### config.mk
export PLATFORM = ihp-sg13g2
export DESIGN_NAME = mul8_seq_ctrl
export DESIGN_NICKNAME = d
export VERILOG_FILES = /design/src/rtl/mul8_seq_ctrl_pkg.sv /design/src/rtl/mult4_core.sv /design/src/rtl/mul8_seq_ctrl.sv
export SDC_FILE = /design/constraint.sdc
export NUM_CORES = 1
export LEC_CHECK = 0
export ABC_CLOCK_PERIOD_IN_PS = 3650
export BUFFER_PORTS_ARGS = -buffer_cell sg13g2_buf_2
export CORE_UTILIZATION = 55
export DETAILED_ROUTE_END_ITERATION = 7
export GPL_TIMING_DRIVEN = 0
export PLACE_DENSITY = 0.78
export SLEW_MARGIN = 20
export SYNTH_ARGS = -nofsm -noshare
export SYNTH_HDL_FRONTEND = slang
export SYNTH_HIERARCHICAL = 1
export SYNTH_SLANG_ARGS = --single-unit
export TNS_END_PERCENT = 1
### constraint.sdc
create_clock -name clk -period 3.65 [get_ports clk]
set_clock_uncertainty 0.15 [all_clocks]
set_input_delay 0.1825 -clock clk [delete_from_list [all_inputs] [get_ports clk]]
set_output_delay 0.1825 -clock clk [all_outputs]
set_load 0.02 [all_outputs]
### src/rtl/mul8_seq_ctrl_pkg.sv
// Shared types and constants for the sequential 8x8 multiplier built around
// a single 4x4 partial-product core.
package mul8_seq_ctrl_pkg;

  localparam int OP_W   = 8;
  localparam int NIB_W  = 4;
  localparam int PROD_W = 16;
  localparam int STEPS  = 4;

  typedef enum logic [1:0] {
    IDLE = 2'd0,
    MUL  = 2'd1,
    DONE = 2'd2
  } state_t;

  typedef logic [1:0] step_t;

  localparam step_t LAST_STEP = 2'd3;

  // Left shift applied to the core result at each step: lo*lo, lo*hi, hi*lo, hi*hi.
  localparam logic [3:0] SHIFT_TBL [STEPS] = '{4'd0, 4'd4, 4'd4, 4'd8};

  // Two-bit step advance written as plain logic so the accumulator adder
  // remains the only arithmetic in the controller.
  function automatic step_t step_next(input step_t s);
    return {s[1] ^ s[0], ~s[0]};
  endfunction

endpackage

### src/rtl/mult4_core.sv
// 4x4 unsigned array multiplier: AND-gate partial products reduced row by row
// with half/full adder cells. Purely combinational.
module mult4_core
  import mul8_seq_ctrl_pkg::*;
(
  input  logic [NIB_W-1:0]   x,
  input  logic [NIB_W-1:0]   y,
  output logic [2*NIB_W-1:0] p
);

  // Each row adds the next partial product to the running upper bits; the
  // lowest bit of every row sum is a finished product bit.
  function automatic logic [2*NIB_W-1:0] array_mul(input logic [NIB_W-1:0] fx,
                                                   input logic [NIB_W-1:0] fy);
    logic [NIB_W-1:0]   row;
    logic [NIB_W-1:0]   sum;
    logic [2*NIB_W-1:0] res;
    logic               c;
    logic               t;
    logic               pp;
    // NOTE: every local is fully assigned before it is read, so nothing here can imply storage.
    res = '0;
    sum = '0;
    for (int j = 0; j < NIB_W; j++) begin
      row[j] = fx[j] & fy[0];
    end
    res[0] = row[0];
    row    = {1'b0, row[NIB_W-1:1]};
    for (int i = 1; i < NIB_W; i++) begin
      c = 1'b0;
      for (int j = 0; j < NIB_W; j++) begin
        pp     = fx[j] & fy[i];
        t      = pp ^ row[j];
        sum[j] = t ^ c;
        c      = (pp & row[j]) | (c & t);
      end
      res[i] = sum[0];
      row    = {c, sum[NIB_W-1:1]};
    end
    res[2*NIB_W-1:NIB_W] = row;
    return res;
  endfunction

  assign p = array_mul(x, y);

endmodule

### src/rtl/mul8_seq_ctrl.sv
// Sequential 8x8 unsigned multiplier. Accepted operands are latched and the
// four nibble products are pushed through one mult4_core over four cycles,
// accumulating into a 16-bit register that drives the product output.
// Valid/ready handshake on both sides; one operation in flight at a time.
module mul8_seq_ctrl
  import mul8_seq_ctrl_pkg::*;
#(
  parameter bit ZERO_SKIP = 1'b1
) (
  input  logic              clk,
  input  logic              rst,
  input  logic              in_valid,
  output logic              in_ready,
  input  logic [OP_W-1:0]   a,
  input  logic [OP_W-1:0]   b,
  output logic              out_valid,
  input  logic              out_ready,
  output logic [PROD_W-1:0] product,
  output logic              busy
);

  state_t              r_state;
  step_t               r_step;
  logic [OP_W-1:0]     r_a;
  logic [OP_W-1:0]     r_b;
  logic [PROD_W-1:0]   r_acc;
  logic                r_in_ready;
  logic                r_out_valid;
  logic                r_busy;

  logic [NIB_W-1:0]    w_x;
  logic [NIB_W-1:0]    w_y;
  logic [2*NIB_W-1:0]  w_core;
  logic [PROD_W-1:0]   w_shifted;
  logic [PROD_W-1:0]   w_acc_next;
  logic                w_zero_op;

  // Step bit 1 picks the multiplicand nibble, step bit 0 the multiplier nibble.
  assign w_x = r_step[1] ? r_a[OP_W-1:NIB_W] : r_a[NIB_W-1:0];
  assign w_y = r_step[0] ? r_b[OP_W-1:NIB_W] : r_b[NIB_W-1:0];

  mult4_core u_core (
    .x (w_x),
    .y (w_y),
    .p (w_core)
  );

  // Worst case sum is 0xFF*0xFF, so the 16-bit add can never overflow.
  assign w_shifted  = {{(PROD_W-2*NIB_W){1'b0}}, w_core} << SHIFT_TBL[r_step];
  assign w_acc_next = r_acc + w_shifted;
  assign w_zero_op  = (a == '0) || (b == '0);

  // Control FSM with datapath registers and registered handshake outputs.
  always_ff @(posedge clk) begin
    // NOTE: non-blocking assignments so every register sees pre-edge values of the others.
    if (rst) begin
      r_state     <= IDLE;
      r_step      <= '0;
      r_a         <= '0;
      r_b         <= '0;
      r_acc       <= '0;
      r_in_ready  <= 1'b1;
      r_out_valid <= 1'b0;
      r_busy      <= 1'b0;
    end else begin
      case (r_state)
        IDLE: begin
          if (in_valid && r_in_ready) begin
            r_a        <= a;
            r_b        <= b;
            r_acc      <= '0;
            r_step     <= '0;
            r_in_ready <= 1'b0;
            r_busy     <= 1'b1;
            if (ZERO_SKIP && w_zero_op) begin
              r_state     <= DONE;
              r_out_valid <= 1'b1;
            end else begin
              r_state <= MUL;
            end
          end
        end
        MUL: begin
          r_acc  <= w_acc_next;
          r_step <= step_next(r_step);
          if (r_step == LAST_STEP) begin
            r_state     <= DONE;
            r_out_valid <= 1'b1;
          end
        end
        DONE: begin
          if (out_ready) begin
            r_state     <= IDLE;
            r_out_valid <= 1'b0;
            r_busy      <= 1'b0;
            r_in_ready  <= 1'b1;
          end
        end
        default: begin
          r_state     <= IDLE;
          r_out_valid <= 1'b0;
          r_busy      <= 1'b0;
          r_in_ready  <= 1'b1;
        end
      endcase
    end
  end

  assign in_ready  = r_in_ready;
  assign out_valid = r_out_valid;
  assign busy      = r_busy;
  assign product   = r_acc;

endmodule

==> impl_metrics.py <==
metrics = {
    "place": {
        "port_buffers": 38,
        "dp_cells": 611,
        "dpl_cell_area_um2": 7340,
        "place_congestion": 0.490,
        "dp_hpwl_um": 11300,
    },
    "timing": {
        "max_slew_margin_pct": 80.9,
        "final-hold-violation-count": 0,
        "tightest_slew_ps": 478,
        "timing.final.ws_setup_ps": -723,
        "drv_fanout": 0,
        "fin_crit_sh_pct": 120,
        "rsz0062_at_grt": "true",
        "finalSetupViolations": 10,
        "period_needed_ps": 4370,
        "maxSlewViolCount": 0,
        "hold_slack_ps": 34.4,
        "timing.fmax_ghz": 0.229,
    },
    "synthesis": {
        "synth_comb_area_leader": "simple AND/OR/NAND/NOR gates",
        "synthMuxAreaShare_pct": 4.79,
        "synth_ff_type": "dfrbpq_1",
        "synth_seq_cells": 39,
        "synth_compound_area_share_pct": 21.3,
        "yosysUniqueCellTypes": 34,
        "syn_area_um2": 6440,
        "synth_xor_area_share_pct": 5.41,
        "synth_seq_area_share_pct": 29.7,
        "synthCells": 506,
        "yosysWarnings": 4,
        "synthSimpleGateAreaFrac_pct": 31.8,
        "synth_area_per_cell_um2": 12.7,
    },
    "clock_network": {
        "cts_buffers": 9,
        "clk_pin_slew_ps": 50,
        "clock_latency_ps": 240,
        "cts_num_sinks": 39,
        "cts_tree": "built",
        "clockRootBuffer": "buf_4",
        "cts.path.max_buffers": 2,
        "h-tree-depth": 3,
    },
    "final_layout": {
        "final_cell_mix": "buf_1, nand2_1, buf_2, nor2_1, a21oi_1",
        "final_area_um2": 8370,
        "drive_gt1_share_pct": 14.0,
        "layout_commonest_cell": "buf_1",
        "final_util_pct": 73.5,
        "fin_nets": 723,
        "syn_to_final_growth_pct": 30.0,
        "antennaDiodeCount": 0,
        "fin_cells": 708,
        "fillers": 534,
    },
    "routing": {
        "drc": 0,
        "wl_metal2_um": 8520,
        "via_per_inst": 6.31,
        "drtPass1Iterations": 5,
        "via_count": 4464,
        "avgRoutedWirePerCell_um": 23.2,
        "initialDrtViolationCount": 432,
        "wirelength_um": 16400,
        "drt.antenna.violating_nets": 0,
        "wl_metal3_um": 6570,
        "wl_metal4_um": 1310,
    },
    "setup_path": {
        "arrival_ps": 4340,
        "slowest_stage": "dfrbpq_2",
        "end_kind": "flop",
        "cp_num_buf_inv": 8,
        "required_ps": 3610,
        "cp-startpoint": "r_step[0]$_SDFFE_PP0P_",
        "critPathTopFamily": "simple AND/OR/NAND/NOR gates",
        "start_kind": "flop",
        "worstReg2RegStart": "r_step[0]$_SDFFE_PP0P_",
        "cp_max_fo": 7,
        "cp_common_cell": "a221oi_1",
        "cp_slowest_stage_delay_ps": 240,
        "crit_type": "reg -> reg",
    },
    "global_routing": {
        "grt_pass1_wl_um": 26300,
        "grt_pass1_vias": 4215,
        "grt_max_degree": 9,
        "antenna_found_initial": 0,
        "grt_usage_pct": 11.2,
        "grt_overflow": 0,
    },
    "power_and_ir_drop": {
        "p_seq_share_pct": 56.7,
        "power.internal_uw": 817,
        "pwr-share-comb_pct": 22.5,
        "p_sw_uw": 264,
        "sw_frac_of_total_pct": 24.4,
        "pwr-share-clk_pct": 20.8,
        "p_leak_uw": 0.242,
        "peakVddDrop_v": 0.00136,
        "power_density_nw_per_um2": 129,
    },
    "floorplan": {
        "coreArea_um2": 11400,
        "fp.dieH_um": 143,
        "die_area_um2": 20500,
        "ios": 39,
        "die_w_um": 143,
        "rows": 28,
        "n_tap_cell": 0,
        "start_util_pct": 56.6,
    },
    "hold_path": {
        "hp-class": "in -> reg",
        "min_from": "out_ready",
    },
    "run_status": {
        "violations": "setup timing",
        "outcome": "finished with violations",
    },
    "run": {
        "maxCapViolations": 0,
    },
}
==> synthesized netlist by cell type, types with 7 or more instances <==
master    instances  area [um2]
buf_1            17         123
or2_1            11        99.8
nand2b_1          7        63.5
o21ai_1          38         345
mux2_1           17         308
a21oi_1          44         399
buf_2             7        63.5
inv_1            24         131
a22oi_1          28         304
dfrbpq_1         39        1910
and2_1           17         154
nand2_1          74         537
nand3b_1         12         152
xnor2_1          19         276
nand3_1          18         163
nor2b_1          10        90.7
nor3_1           16         145
a221oi_1         18         261
nor2_1           48         348
nor4_1            8        87.1
==> per-layer routing <==
metal	up-vias	GRT usage (%)	share of wire (%)
Metal3	269	15.9	40
Metal4	4	0.273	7.9
Metal5	-	0	0.10
Metal2	2016	30.4	52
Metal1	2175	-	-
==> power groups by stage <==
stage          combinational (uW)  clock [uW]  sequential (uW)
6_report                      243         225              614
5_1_grt                       266         248              614
4_1_cts                       241         228              613
3_5_place_dp                  209           0              620
3_3_place_gp                  191           0              620
2_1_floorplan                 143           0              621
==> final cells by class <==
type	count	area [um2]	share of cell area [%]
multi-input combinational	411	4140	49.5
sequential	39	1910	22.9
timing repair buffer	154	1500	17.9
tie	39	283	3.38
buffer	24	216	2.58
clock buffer	15	174	2.08
inverter	25	138	1.65
clock inverter	1	5.44	0.0651
==> through the flow <==
| stage | total power [uW] | setup WS (ps) | TNS [ps] |
|---|---|---|---|
| finish | 1080 | -723 | -4330 |
| CTS | 1080 | -543 | -2960 |
| global placement | 811 | -819 | -4100 |
| detailed placement | 829 | -1660 | -12560 |
| global route | 1130 | -950 | -6950 |
| floorplan | 764 | -144 | -293 |
==> tightest hold or removal path, stage by stage <==
cell	delay [ps]
buf_2	60
nor2_1	40
nand2_1	40
a21oi_1	60
==> registers in the layout, summed over array words and instances, names as in the netlist <==
name / cells
product: 16
busy: 1
r_a: 8
r_b: 8
r_state: 2
out_valid: 1
in_ready: 1
r_step: 2
==> cells by family (layout without fill, tap and decap cells) <==
| group | Yosys count | in the layout |
|---|---|---|
| muxes | 17 | 17 |
| DFF | 39 | 39 |
| xor gates and xnor gates | 24 | 24 |
| AOI/OAI and AO/OA | 133 | 133 |
| other | 1 | 39 |
| buffers and inverters | 55 | 219 |
| and+or+nand+nor | 237 | 237 |
==> worst paths after layout <==
path / slack [ps] / depth (start not counted) / end
min reg2reg: 150 / 2 / r_b[3]$_SDFFE_PP0P_
max: -720 / 30 / product[15]$_SDFFE_PP0P_
min: 30 / 4 / busy$_SDFFE_PP0P_
max reg2reg: -720 / 30 / product[15]$_SDFFE_PP0P_
==> what timing repair did <==
item                                    in CTS  in global routing
gates resized for setup                     37                 19
endpoints found under the setup margin      12                 10
setup buffers                               58                 17
hold buffers                                16                  0
endpoints found under the hold margin       16                  0
pin swaps                                   31                 22
cloned                                       0                  0
(Power assumes the default switching activity.)
